===== config.mk =====
export PLATFORM = ihp-sg13g2
export DESIGN_NAME = mem_port_arbiter
export DESIGN_NICKNAME = d
export VERILOG_FILES = /design/src/rtl/mem_port_arbiter.sv
export SDC_FILE = /design/constraint.sdc
export NUM_CORES = 1
export LEC_CHECK = 0
export ABC_AREA = 1
export BUFFER_PORTS_ARGS = -buffer_cell sg13g2_buf_2
export CELL_PAD_IN_SITES_DETAIL_PLACEMENT = 1
export CELL_PAD_IN_SITES_GLOBAL_PLACEMENT = 2
export CORE_MARGIN = 22
export CORE_UTILIZATION = 21
export CTS_BUF_LIST = sg13g2_buf_16
export DETAILED_ROUTE_END_ITERATION = 8
export PLACE_DENSITY_LB_ADDON = 0.1
export SYNTH_ARGS = -nofsm -noshare
export SYNTH_HDL_FRONTEND = slang
export SYNTH_SLANG_ARGS = --single-unit

===== constraint.sdc =====
create_clock -name clock -period 5.1 [get_ports clock]
set_input_delay 0.255 -clock clock [delete_from_list [all_inputs] [get_ports clock]]
set_output_delay 0.255 -clock clock [all_outputs]
set_load 0.05 [all_outputs]

===== src/rtl/mem_port_arbiter.sv =====
// rtl/mem_port_arbiter.sv - one-outstanding arbiter sharing a single memory port between fetch and data access
//
// Purpose: grants a unified single-port memory to either the instruction-fetch
// (if_*) or data-access (dm_*) requester, tracks the one outstanding
// transaction and routes its response back to the owner. Data access wins
// conflicts; a starvation guard hands fetch one grant after STARVE_MAX
// consecutive lost arbitrations.
//
// Ports:
//   clock, reset                 - rising-edge clock, synchronous active-high reset
//   if_req/if_addr               - fetch request; if_gnt/if_rvalid/if_rdata back
//   dm_req/dm_we/dm_addr/dm_wdata- data request; dm_gnt/dm_rvalid/dm_rdata back
//   mem_req/mem_we/mem_addr/mem_wdata - request to memory, mem_ready accepts it
//   mem_rvalid/mem_rdata         - memory response (reads and write acks)
//   conflict_cnt                 - saturating count of IDLE cycles with both requesting

module mem_port_arbiter #(
    parameter int ADDR_W     = 9,
    parameter int DATA_W     = 32,
    parameter int STARVE_MAX = 4,
    parameter int CNT_W      = 16
) (
    input  logic              clock,
    input  logic              reset,
    input  logic              if_req,
    input  logic [ADDR_W-1:0] if_addr,
    output logic              if_gnt,
    output logic              if_rvalid,
    output logic [DATA_W-1:0] if_rdata,
    input  logic              dm_req,
    input  logic              dm_we,
    input  logic [ADDR_W-1:0] dm_addr,
    input  logic [DATA_W-1:0] dm_wdata,
    output logic              dm_gnt,
    output logic              dm_rvalid,
    output logic [DATA_W-1:0] dm_rdata,
    output logic              mem_req,
    output logic              mem_we,
    output logic [ADDR_W-1:0] mem_addr,
    output logic [DATA_W-1:0] mem_wdata,
    input  logic              mem_ready,
    input  logic              mem_rvalid,
    input  logic [DATA_W-1:0] mem_rdata,
    output logic [CNT_W-1:0]  conflict_cnt
);

    typedef enum logic [1:0] {
        IDLE    = 2'd0,
        WAIT_IF = 2'd1,
        WAIT_DM = 2'd2
    } state_t;

    state_t     state;
    state_t     state_next;
    logic [3:0] starve_cnt;

    logic idle;
    logic sel_if;
    logic sel_dm;
    logic take_if;
    logic take_dm;

    // Fetch wins only when data is absent or the starvation guard has tripped.
    assign idle    = (state == IDLE);
    assign sel_if  = if_req & (~dm_req | (starve_cnt == 4'(STARVE_MAX)));
    assign sel_dm  = dm_req & ~sel_if;
    assign take_if = idle & sel_if & mem_ready;
    assign take_dm = idle & sel_dm & mem_ready;

    // State register plus the two counters that only move in IDLE.
    always_ff @(posedge clock) begin
        if (reset) begin
            state        <= IDLE;
            starve_cnt   <= 4'd0;
            conflict_cnt <= '0;
        end else begin
            state <= state_next;
            if (idle) begin
                if (take_if || !if_req) begin
                    starve_cnt <= 4'd0;
                end else if (take_dm && starve_cnt != 4'(STARVE_MAX)) begin
                    starve_cnt <= starve_cnt + 4'd1;
                end
                if (if_req && dm_req && conflict_cnt != {CNT_W{1'b1}}) begin
                    conflict_cnt <= conflict_cnt + 1'b1;
                end
            end
        end
    end

    // Next-state logic; a response seen in IDLE (e.g. after reset) is ignored.
    always_comb begin
        state_next = state;
        case (state)
            IDLE: begin
                if (take_if) begin
                    state_next = WAIT_IF;
                end else if (take_dm) begin
                    state_next = WAIT_DM;
                end
            end
            WAIT_IF, WAIT_DM: begin
                if (mem_rvalid) begin
                    state_next = IDLE;
                end
            end
            default: state_next = IDLE;
        endcase
    end

    // Outputs are combinational from state and inputs; reset forces all to 0.
    always_comb begin
        if_gnt    = 1'b0;
        if_rvalid = 1'b0;
        if_rdata  = '0;
        dm_gnt    = 1'b0;
        dm_rvalid = 1'b0;
        dm_rdata  = '0;
        mem_req   = 1'b0;
        mem_we    = 1'b0;
        mem_addr  = '0;
        mem_wdata = '0;
        if (!reset) begin
            case (state)
                IDLE: begin
                    mem_req = if_req | dm_req;
                    if (sel_if) begin
                        mem_addr = if_addr;
                        if_gnt   = mem_ready;
                    end else if (sel_dm) begin
                        mem_we    = dm_we;
                        mem_addr  = dm_addr;
                        mem_wdata = dm_wdata;
                        dm_gnt    = mem_ready;
                    end
                end
                WAIT_IF: begin
                    if_rvalid = mem_rvalid;
                    if_rdata  = mem_rvalid ? mem_rdata : '0;
                end
                WAIT_DM: begin
                    dm_rvalid = mem_rvalid;
                    dm_rdata  = mem_rvalid ? mem_rdata : '0;
                end
                default: ;
            endcase
        end
    end

endmodule

* Yosys cells after proc, flatten, opt, wreduce, memory -nomap -nowiden
Cells that the tools add are included.
Operators by class: bitwise logic cells 10, magnitude comparators 0, reductions and logical operators 11, mux-type cells 36, equality and inequality tests 7, $add $sub $neg 2, shifts and indexed selects 0, div/mod/pow operators 0, multiply operators 0
Operators with widths (count):
- $mux 32 | 9
- $mux 9 | 4
- $mux 1 | 17
- $add 16x1->16 const B | 1
- $ne 16x16->1 const B | 1
- $mux 4 | 2
- $and 1x1->1 | 6
- $mux 2 | 3
- $reduce_and 2->1 | 3
- $add 4x1->4 const B | 1
- $eq 4x3->1 const B | 1
- $ne 4x3->1 const B | 1
- $pmux 2 s2 | 1
- $logic_and 1x1->1 | 3
- $ne 3x1->1 const B | 1
- $eq 2x1->1 const B | 1
- $eq 2x2->1 const B | 1
- $logic_not 2->1 | 1
- $ne 2x2->1 const B | 1
- $not 1->1 | 2
- $or 1x1->1 | 2
- $reduce_bool 2->1 | 1
- $reduce_or 2->1 | 1
- $logic_not 1->1 | 1
- $logic_or 1x1->1 | 1
Storage, ports and cells: bits in writable memories 0, memories kept 0, ROM bits 0, bits in registers 22, word-level logic and storage cells 69, latch bits 0

* Logic depth before layout (Yosys ltp)
Gate-level depths: netlist (run 1).
word-level depth 10, gate-level depth with buffers 12, gate-level depth less buffers 12

* Least setup slack after synthesis (run 1)
No wires, ideal clock.
path kind reg2reg, start point reg conflict_cnt[1], end point reg conflict_cnt[9], path slack 3.257 ns, setup time 0.119 ns, arrival 1.725 ns, required time 4.981 ns, clock period less this slack 1.843 ns, cell stages (with the launch flop) 13, path buffers 1, cell sequence dfrbpq_1 nand2_2 nor3_2 nand4_1 nor3_2 nand4_1 nor3_2 nand3_1 buf_4 nand2_2 inv_8 nor2_2 nor2_1
On the way: cells in the longest elaborated chain, start to end 3, elaborated cells between the ends (all ways) 4, those cells by class add/sub (1); eq/ne (1); reduce/logical (2)
Ends and longest elaborated chain:
- start: declaration | line 44 | output logic [CNT_W-1:0] conflict_cnt
- start signal: assignment | line 85 | conflict_cnt <= conflict_cnt + 1'b1;
- branches (longest 3 deep; another with $add 16x1->16)
Parallel ways; which one is timed is not known. A chain may end at the register's enable or synchronous reset.

* Worst setup path after layout (run 1)
start point reg conflict_cnt[1], end point reg conflict_cnt[4]
The elaborated chain is that of the path after synthesis.

==> results of run 1 <==
-- worst register-to-register path: stages, from the launching register on --
cell      delay [ns]
dfrbpq_1        0.22
nand2_2         0.10
nor3_2          0.14
nand4_1         0.24
nor3_2          0.20
nand4_1         0.24
nor3_2          0.18
nand3_1         0.29
nand2_2         0.20
inv_8           0.06
buf_1           0.15
nor2_2          0.07
nor2_1          0.04
-- worst max path at each step --
stage,to,slack (ns)
2_1_floorplan,conflict_cnt[9],3.26
3_3_place_gp,conflict_cnt[6],2.96
4_1_cts,conflict_cnt[5],2.84
3_5_place_dp,conflict_cnt[4],2.84
6_report,conflict_cnt[4],2.86
5_1_grt,conflict_cnt[4],2.58
-- cell type report --
cell class,instances,share of cell area (%)
flip-flops and latches,22,17.2
multi-input cells,243,33.8
inverters,91,8.16
repair buffers,243,34.5
tie cells,22,2.55
clock inverters,2,0.174
clock buffers,5,3.63
-- power by group through the flow --
| stage | clock network, mW | registers [mW] | logic (mW) |
|---|---|---|---|
| 5_1_grt | 0.211 | 0.252 | 0.168 |
| 6_report | 0.200 | 0.251 | 0.154 |
| 3_3_place_gp | 0 | 0.252 | 0.154 |
| 2_1_floorplan | 0 | 0.260 | 0.0859 |
| 4_1_cts | 0.205 | 0.251 | 0.156 |
| 3_5_place_dp | 0 | 0.253 | 0.155 |
-- per-stage QoR --
stage / setup WS, ns / instances / instance area (µm²) / util, % / hold slack (ns)
2_1_floorplan: 3.26 / 396 / 4010 / - / 0.267
3_3_place_gp: 2.96 / 621 / 6010 / 33.6 / 0.289
3_5_place_dp: 2.84 / 621 / 6010 / 33.6 / 0.290
4_1_cts: 2.84 / 628 / 6250 / 34.9 / 0.298
5_1_grt: 2.58 / 628 / 6250 / 34.9 / 0.318
6_report: 2.86 / 628 / 6250 / 34.9 / 0.296
-- sequential cells by signal (all words and copies together), names as in the netlist --
signal,flops
state,2
conflict_cnt,16
starve_cnt,4
-- cells by family (layout without fill, tap and decap cells) --
logic type,after synthesis,count (layout),synth area share (%)
other,1,22,0.188
AOI/OAI and AO/OA,27,27,6.90
DFF,22,22,27.9
buffers and inverters,109,341,17.2
xor gates and xnor gates,11,11,4.14
and+or+nand+nor,205,205,43.7
-- metal layers --
| metal | GRT usage (%) | vias up |
|---|---|---|
| Metal1 | - | 1632 |
| Metal2 | 15.8 | 1288 |
| Metal3 | 11.6 | 27 |
| Metal4 | 0 | 0 |
| Metal5 | 0 | - |
-- Yosys cell counts (all sizes together) --
master  number  area (µm²)
tiehi        1        7.26
buf         18         154
a22oi       10         108
nor2b        1        9.07
nand2       31         232
nand4        4        43.5
dfrbpq      22        1080
nand2b       5        45.4
nor2       107         809
xnor2       11         160
nand3       17         154
a21o         1        12.7
o21ai        6        54.4
inv         91         510
nor3        40         392
a21oi       10        90.7
-- placed cells by master (no fill, tap or decap), drive strengths merged --
cell,n
o21ai,6
buf,248
nor2,107
nand4,4
nand2b,5
a21oi,10
nor3,40
xnor2,11
nand2,31
nand3,17
nor2b,1
tiehi,22
a21o,1
dfrbpq,22
a22oi,10
inv,93
==> reports/metrics.yaml, run 1 <==
setup_path:
  max_stage_delay_ns: 0.29
  rr_endpoint: "conflict_cnt[4]"
  rrSetupSlack_ns: 2.86
  start_kind: "flop"
  path_cells: "nand2_2, nor3_2, nand4_1, nor3_2, nand4_1, nor3_2, nand3_1, nand2_2, inv_8, buf_1, nor2_2, nor2_1"
  crit_type: "flop to flop"
  crit_required_ns: 5.12
  crit_arrival_ns: 2.26
  cp_top_family: "simple AND/OR/NAND/NOR gates"
  cp.depth: 12
  cpMostUsedCell: "nor3_2"
  crit_start: "conflict_cnt[1]"
  worst_setup_path_end_kind: "flop"
  cp_max_fo: 7
  r2r-start: "conflict_cnt[1]"
  path_buf_inv: 2
  reg2regPathDepth: 12
  slowest_stage: "nand3_1"
cts:
  cts.sinks: 22
  cts_hold_buffers: 0
  htree_levels: 2
  root_buffer: "buf_16"
  ctsLongestPathBuffers: 2
  cts_tree: "done"
  cts_buffers: 5
  insertion_delay_ns: 0.13
  post_cts.repair.setup_buffers: 0
  ctsResizeCount: 0
  clk_pin_slew_ns: 0.02
detailed_routing:
  drtIter0Drc: 88
  top_layer_used: "Metal4"
  avgRoutedWirePerCell_um: 27.2
  first_pass_iters: 5
  routed-wl-metal4_um: 215
  routed_wl_um: 17100
  ant_nets: 0
  vias_per_cell: 4.69
  route.vias.total: 2947
  drcViolationCount: 0
  dr_wl_metal3_um: 8390
  metal2Wirelength_um: 8460
sta:
  rsz0062_at_grt: "false"
  slew_viol_final: 0
  drv_fanout: 0
  fin_skew_ns: 0.00103
  hold_violations: 0
  setup-tns-final_ns: 0
  setup_violations: 0
  timing.final.crit_share_pct: 43.9
  period_needed_ns: 2.24
  clock.fmax_ghz: 0.447
  worst_slew_pin_slew_ns: 0.275
  relSlewSlack_pct: 89.0
placement:
  dp.final_hpwl_um: 15400
  routabilityCongestion: 0.547
  portBuffers: 215
floorplanning:
  die_w_um: 180
  coreArea_um2: 17900
  io-pin-count: 216
  rows: 35
  dieArea_um2: 32300
  chipHeight_um: 180
  start_util_pct: 21.6
  well_tap_count: 0
power:
  p_total_uw: 605
  p_sw_uw: 164
  p_per_area_nw_per_um2: 96.7
  power_frac_seq_pct: 41.4
  power_leakage_nw: 690
  ir_drop_mv: 1.87
  clkPwrFrac_pct: 33.1
  combPwrFrac_pct: 25.5
  p_int_uw: 440
  swShare_pct: 27.1
logic_synthesis:
  ys_warn_count: 1
  synth_area_um2: 3860
  ys_seq_area_share_pct: 27.9
  ys_ff_latch: 22
  synth.distinct_cells: 23
  syn_inst: 375
  synth_area_per_cell_um2: 10.3
job:
  max_cap_viol_count: 0
outcome:
  status: "completed"
finish:
  fillCellCount: 1482
  area_delta_synth_final_pct: 61.9
  seqCellArea_um2: 1080
  diodes: 0
  multi_input_area_um2: 2110
  fin_nets: 717
  drive_gt1_share_pct: 37.7
grt:
  grt_max_degree: 9
  grt_pass1_vias: 3201
  grt_pass1_wl_um: 23800
  antenna_found_initial: 0
  track_usage_pct: 6.74
  grt_overflow_total: 0
hold_path:
  hold_path_end: "starve_cnt[3]"
  hp-start: "starve_cnt[3]"
  worstHoldPathCells: 2
  hp-class: "flop to flop"
No activity file was read; power rests on OpenSTA's default activity.
==> run 2: changes to the inputs <==
--- a/config.mk
+++ b/config.mk
@@ -5,12 +5,12 @@
 export SDC_FILE = /design/constraint.sdc
 export NUM_CORES = 1
 export LEC_CHECK = 0
-export ABC_AREA = 1
+export ABC_AREA = 0
 export BUFFER_PORTS_ARGS = -buffer_cell sg13g2_buf_2
 export CELL_PAD_IN_SITES_DETAIL_PLACEMENT = 1
 export CELL_PAD_IN_SITES_GLOBAL_PLACEMENT = 2
 export CORE_MARGIN = 22
-export CORE_UTILIZATION = 21
+export CORE_UTILIZATION = 17
 export CTS_BUF_LIST = sg13g2_buf_16
 export DETAILED_ROUTE_END_ITERATION = 8
 export PLACE_DENSITY_LB_ADDON = 0.1
==> constraint.sdc (replaced) <==
create_clock -name clock -period 1.9 [get_ports clock]
set_input_delay 0.095 -clock clock [delete_from_list [all_inputs] [get_ports clock]]
set_output_delay 0.095 -clock clock [all_outputs]
set_load 0.05 [all_outputs]
==> run 2 against run 1 <==
Synthesized cell count fell by 27%. Clock power grew to 2.7 times the previous value. Final cell count decreased by 16%. Die area rose by 7.2%. Total power up 140%. Flip-flop and latch count did not move.
==> reports/metrics.yaml, run 2 <==
outcome:
  status: "completed"  # unchanged
finish:
  largest_reg_flops: 16  # unchanged
  finish.instance_area_um2: 5800  # was 6250 µm²
  layout_common_cells: "buf_2, and2_1, dfrbpq_1, tiehi, buf_1"  # was buf_2, nor2_1, inv_1
  area_delta_synth_final_pct: 69.4  # was 61.9%
  regMostFlops: "conflict_cnt"  # unchanged
  top_regs: "conflict_cnt: 16 flops, starve_cnt: 4 flops, state: 2 flops"  # unchanged
  diodes: 0  # unchanged
  fin_nets: 616  # was 717
  final_common_cell: "buf_2"  # unchanged
  drive_gt1_share_pct: 43.1  # was 37.7%
sta:
  worst_slew_pin_slew_ns: 0.551  # was 0.275 ns
  hold_violations: 0  # unchanged
  period_needed_ns: 1.57
  drv_fanout: 0  # unchanged
  timing.final.crit_share_pct: 82.6
  slew_viol_final: 0  # unchanged
  setup_violations: 0  # unchanged
  fin_skew_ns: 0.00146  # was 0.00103 ns
  rsz0062_at_grt: "false"  # unchanged
  setup-tns-final_ns: 0  # unchanged
  clock.fmax_ghz: 0.637
  relSlewSlack_pct: 78.0  # was 89.0%
logic_synthesis:
  yosys_most_used_dff: "dfrbpq_1"  # unchanged
  ys_seq_area_share_pct: 31.5  # was 27.9%
  synth.top_cell.area_share_pct: 31.5  # was 27.9%
  yosysMostFrequentCell: "and2_1"  # was nor2_1
  synthTopCellsByArea: "dfrbpq_1, and2_1, a21oi_1"  # was dfrbpq_1, nor2_1, inv_1
  yosys.area.top_type: "dfrbpq_1"  # unchanged
  synth_area_um2: 3420  # was 3860 µm²
  ys_warn_count: 1  # unchanged
  synthTopCellsByCount: "and2_1, dfrbpq_1, nand2_1, nor2_1, a21oi_1"  # was nor2_1, inv_1, nor3_1, nand2_1, dfrbpq_1
  synth.distinct_cells: 28  # was 23
  synth_area_per_cell_um2: 12.5  # was 10.3 µm²
  ys_ff_latch: 22  # unchanged
  syn_inst: 274  # was 375
detailed_routing:
  vias_per_cell: 4.81  # was 4.69
  route.vias.total: 2536  # was 2,947
  drtIter0Drc: 81  # was 88
  drcViolationCount: 0  # unchanged
  metal2Wirelength_um: 8080  # was 8460 µm
  dr_wl_metal3_um: 7820  # was 8390 µm
  top_layer_used: "Metal4"  # unchanged
  routed_wl_um: 16000  # was 17,100 µm
  ant_nets: 0  # unchanged
  avgRoutedWirePerCell_um: 30.3  # was 27.2 µm
  routed-wl-metal4_um: 73  # was 215 µm
  first_pass_iters: 4  # was 5
setup_path:
  start_kind: "flop"  # unchanged
  worst_setup_path_end_kind: "primary output"  # was flop
  crit_arrival_ns: 1.47  # was 2.26 ns
  max_stage_delay_ns: 0.21  # was 0.29 ns
  slowest_stage: "dfrbpq_1"  # was nand3_1
  cp_top_family: "simple AND/OR/NAND/NOR gates"  # unchanged
  path_cells: "nand2b_1, o21ai_1, and2_1, nor3_2, buf_1, buf_1, and2_1, buf_2"  # was nand2_2, nor3_2, nand4_1, nor3_2, nand4_1, nor3_2, nand3_1, nand2_2, inv_8, buf_1, nor2_2, nor2_1
  cp_max_fo: 8  # was 7
  crit_required_ns: 1.80  # was 5.12 ns
  crit_type: "flop to primary output"  # was flop to flop
  path_buf_inv: 3  # was 2
cts:
  cts_tree: "done"  # unchanged
  root_buffer: "buf_16"  # unchanged
  cts.sinks: 22  # unchanged
  ctsResizeCount: 0  # unchanged
  clk_pin_slew_ns: 0.02  # about the same
  cts_buffers: 5  # unchanged
  cts_hold_buffers: 0  # unchanged
  insertion_delay_ns: 0.13  # about the same
  htree_levels: 2  # unchanged
  ctsLongestPathBuffers: 2  # unchanged
  post_cts.repair.setup_buffers: 0  # unchanged
placement:
  routabilityCongestion: 0.636  # was 0.547
  placed_cell_area_um2: 5560  # was 6010 µm²
  dp.final_hpwl_um: 14400  # was 15,400 µm
  portBuffers: 215  # unchanged
grt:
  grt_max_degree: 9  # unchanged
  antenna_found_initial: 0  # unchanged
  grt_pass1_vias: 2700  # was 3,201
  track_usage_pct: 5.83  # was 6.74%
  grt_pass1_wl_um: 21800  # was 23,800 µm
  grt_overflow_total: 0  # unchanged
power:
  power_leakage_nw: 856  # was 690 nW
  ir_drop_mv: 2.82  # was 1.87 mV
  p_total_mw: 1.46  # was 605 µW
  p_per_area_nw_per_um2: 252  # was 96.7 nW/µm²
floorplanning:
  rows: 37  # was 35
  io-pin-count: 216  # unchanged
  coreArea_um2: 19800  # was 17,900 µm²
  dieArea_um2: 34600  # was 32,300 µm²
  die_w_um: 186  # was 180 µm
  well_tap_count: 0  # unchanged
  chipHeight_um: 186  # was 180 µm
  start_util_pct: 17.3  # was 21.6%
job:
  max_cap_viol_count: 0  # unchanged
hold_path:
  hp-class: "primary input to flop"  # was flop to flop
[run 2: logic make-up after synthesis]
kind of cell	count (synthesis)	share of synthesized area (%)
other	1	0.212
AND/OR/NAND/NOR	195	51.7
AO/OA/AOI/OAI	25	6.84
multiplexers	1	0.530
flip-flops	22	31.5
buffers and inverters	22	5.88
XOR/XNOR	8	3.39
[run 2: path summary, 6_finish.rpt]
kind / startpoint / end / slack, ns / cells after the start
max: starve_cnt[1] / mem_wdata[24] / 0.33 / 8
min: mem_rvalid / state[1] / 0.20 / 3
max reg2reg: conflict_cnt[0] / conflict_cnt[14] / 0.69 / 5
min reg2reg: conflict_cnt[3] / conflict_cnt[3] / 0.30 / 2
[run 2: cell type report]
cell class / count / area (µm²)
Clock buffer: 5 / 227
Timing Repair Buffer: 239 / 2140
Tie cell: 22 / 160
Clock inverter: 2 / 10.9
Multi-Input combinational cell: 229 / 2140
Fill cell: 1572 / 14000
Inverter: 8 / 43.5
Sequential cell: 22 / 1080
[run 2: routing by layer]
layer,vias to the layer above,track usage (%)
Metal3,10,9.83
Metal1,1398,-
Metal4,0,0
Metal2,1128,13.9
Metal5,-,0
[run 2: power breakdown]
part	total, mW	switching [mW]	internal (mW)
combinational	0.285	0.179	0.106
sequential	0.641	0.00448	0.637
clock	0.536	0.149	0.386
total	1.46	0.333	1.13
[run 2: metrics by stage]
| stage | util, % | setup slack, ns | cells | hold slack [ns] |
|---|---|---|---|---|
| finish | 29.3 | 0.330 | 527 | 0.195 |
| detailed placement | 28.1 | 0.416 | 520 | 0.307 |
| floorplan | - | 0.437 | 295 | 0.219 |
| global placement | 28.1 | 0.478 | 520 | 0.301 |
| global route | 29.3 | 0.146 | 527 | 0.210 |
| CTS | 29.3 | 0.263 | 527 | 0.202 |
[run 2: worst reg2reg max path, stage by stage (launching register included)]
cell and delay [ns]:
dfrbpq_1 0.22, nand4_1 0.19, or3_1 0.25, nor3_2 0.19
and4_1 0.20, nor3_1 0.03
==> run 3: changes to the inputs <==
--- a/config.mk
+++ b/config.mk
@@ -10,7 +10,7 @@
 export CELL_PAD_IN_SITES_DETAIL_PLACEMENT = 1
 export CELL_PAD_IN_SITES_GLOBAL_PLACEMENT = 2
 export CORE_MARGIN = 22
-export CORE_UTILIZATION = 17
+export CORE_UTILIZATION = 19
 export CTS_BUF_LIST = sg13g2_buf_16
 export DETAILED_ROUTE_END_ITERATION = 8
 export PLACE_DENSITY_LB_ADDON = 0.1
==> constraint.sdc (replaced) <==
create_clock -name clock -period 1.5 [get_ports clock]
set_input_delay 0.075 -clock clock [delete_from_list [all_inputs] [get_ports clock]]
set_output_delay 0.075 -clock clock [all_outputs]
set_load 0.05 [all_outputs]
==> run 3 against run 2 <==
Final area is 0.59% higher. Count of clock-buffer cells in the layout stayed put. Critical path depth stayed put. Highest routed layer unchanged. Non-clock buffer count rose by 2.
==> reports/metrics.yaml, run 3 (synthesis gave the netlist of run 2 again) <==
outcome:
  status: "completed"  # unchanged
sta:
  worst_slew_pin_slew_ns: 0.266  # was 0.551 ns
  fin_skew_ns: 0.000623  # was 0.00146 ns
  relSlewSlack_pct: 89.4  # was 78.0%
  setup-tns-final_ns: 0  # unchanged
  setup_violations: 0  # unchanged
  hold_violations: 0  # unchanged
  slew_viol_final: 0  # unchanged
  hold_ws_ns: 0.162  # was 0.195 ns
  period_needed_ns: 1.36
  clock.fmax_ghz: 0.735
  timing.final.crit_share_pct: 90.7
  rsz0062_at_grt: "true"  # was false
  drv_fanout: 0  # unchanged
power:
  power_leakage_nw: 717  # was 856 nW
  ir_drop_mv: 2.99  # was 2.82 mV
  p_per_area_nw_per_um2: 320  # was 252 nW/µm²
setup_path:
  path_buf_inv: 3  # unchanged
  worst_setup_path_end_kind: "primary output"  # unchanged
  crit_type: "flop to primary output"  # unchanged
  max_stage_delay_ns: 0.20  # was 0.21 ns
  r2r-start: "conflict_cnt[2]"  # was conflict_cnt[0]
  path_cells: "nand2b_1, o21ai_1, and2_1, nor3_2, buf_4, buf_8, and2_1, buf_2"  # was nand2b_1, o21ai_1, and2_1, nor3_2, buf_1, buf_1, and2_1, buf_2
  start_kind: "flop"  # unchanged
  crit_required_ns: 1.42  # was 1.80 ns
  crit_arrival_ns: 1.28  # was 1.47 ns
  cpMostUsedCell: "and2_1"
  crit_start: "starve_cnt[1]"  # unchanged
  cp_max_fo: 8  # unchanged
  cp_top_family: "simple AND/OR/NAND/NOR gates"  # unchanged
  slowest_stage: "dfrbpq_1"  # unchanged
finish:
  finish.instance_area_um2: 5840  # was 5800 µm²
  top_regs: "conflict_cnt: 16 flops, starve_cnt: 4 flops, state: 2 flops"  # unchanged
  fin_nets: 618  # was 616
  area_delta_synth_final_pct: 70.4  # was 69.4%
  drive_gt1_share_pct: 42.9  # was 43.1%
  diodes: 0  # unchanged
  regMostFlops: "conflict_cnt"  # unchanged
  final_common_cell: "buf_2"  # unchanged
  largest_reg_flops: 16  # unchanged
  layout_common_cells: "buf_2, and2_1, buf_1"  # was buf_2, and2_1, dfrbpq_1, tiehi, buf_1
  stdcell_count: 529  # was 527
detailed_routing:
  avgRoutedWirePerCell_um: 30.2  # was 30.3 µm
  routed-wl-metal4_um: 37  # was 73 µm
  drcViolationCount: 0  # unchanged
  route.vias.total: 2574  # was 2,536
  first_pass_iters: 4  # unchanged
  vias_per_cell: 4.87  # was 4.81
  metal2Wirelength_um: 7630  # was 8080 µm
  routed_wl_um: 16000  # about the same
  dr_wl_metal3_um: 8280  # was 7820 µm
  ant_nets: 0  # unchanged
  drtIter0Drc: 59  # was 81
grt:
  grt-busiest-layer: "Metal2"  # unchanged
  grt_pass1_vias: 2807  # was 2,700
  grt_max_degree: 9  # unchanged
  grt_util_metal3_pct: 11.3  # was 9.83%
  grtUsagemetal4_pct: 0  # unchanged
  grt_overflow_total: 0  # unchanged
  antenna_found_initial: 0  # unchanged
  track_usage_pct: 6.43  # was 5.83%
  grt_pass1_wl_um: 22200  # was 21,800 µm
  grtUsagemetal2_pct: 14.7  # was 13.9%
placement:
  portBuffers: 215  # unchanged
  placed_cell_area_um2: 5590  # was 5560 µm²
  routabilityCongestion: 0.632  # was 0.636
  dp.final_hpwl_um: 14300  # was 14,400 µm
  dp_cells: 521  # was 520
cts:
  ctsResizeCount: 0  # unchanged
  clk_pin_slew_ns: 0.02  # about the same
  cts.sinks: 22  # unchanged
  root_buffer: "buf_16"  # unchanged
  cts_buffers: 5  # unchanged
  insertion_delay_ns: 0.14  # was 0.13 ns
  ctsLongestPathBuffers: 2  # unchanged
  cts_tree: "done"  # unchanged
  cts_hold_buffers: 0  # unchanged
  htree_levels: 2  # unchanged
job:
  max_cap_viol_count: 0  # unchanged
floorplanning:
  coreArea_um2: 17700  # was 19,800 µm²
  start_util_pct: 19.3  # was 17.3%
  well_tap_count: 0  # unchanged
  chipHeight_um: 178  # was 186 µm
  die_w_um: 178  # was 186 µm
  io-pin-count: 216  # unchanged
  dieArea_um2: 31800  # was 34,600 µm²
  rows: 35  # was 37
hold_path:
  hp-start: "mem_rvalid"  # unchanged
  hp-class: "primary input to flop"  # unchanged
[run 3: timing repair]
action | in CTS | in global routing
cloned | 0 | 0
pin swaps | 1 | 1
setup endpoints to repair | 1 | 16
setup buffers | 1 | 0
[run 3: path summary, 6_finish.rpt]
path	to	slack, ns	depth (start not counted)
setup / recovery	mem_wdata[27]	0.14	8
hold / removal	state[1]	0.16	3
setup reg to reg	conflict_cnt[14]	0.28	5
hold reg to reg	conflict_cnt[1]	0.31	2
[run 3: layout make-up]
type / instances / area [µm²]
fill: 1427 / 11900
timing repair buffer: 241 / 2180
multi-input combinational: 229 / 2140
sequential: 22 / 1080
clock buffer: 5 / 227
tie: 22 / 160
inverter: 8 / 43.5
clock inverter: 2 / 10.9
[run 3: worst register-to-register path: stages, from the launching register on]
cell	delay, ns
dfrbpq_1	0.22
nand4_1	0.20
or3_1	0.25
nor3_2	0.19
and4_1	0.20
nor3_1	0.03
[run 3: through the flow]
stage | setup slack, ns | utilization (%) | power [mW]
5_1_grt | -0.00716 | 32.9 | 1.93
3_5_place_dp | 0.156 | 31.6 | 1.19
4_1_cts | 0.0701 | 32.9 | 1.88
2_1_floorplan | 0.0365 | - | 1.03
3_3_place_gp | 0.214 | 31.6 | 1.19
6_report | 0.140 | 32.9 | 1.87
[run 3: power breakdown]
part | internal (mW) | switching, mW
Clock | 0.489 | 0.195
Sequential | 0.807 | 0.00570
Combinational | 0.140 | 0.231
Total | 1.44 | 0.432
[run 3: metal layers]
| layer | part of all wire [%] | vias up |
|---|---|---|
| Metal5 | 0 | - |
| Metal4 | 0.23 | 0 |
| Metal3 | 52 | 9 |
| Metal2 | 48 | 1163 |
| Metal1 | - | 1402 |
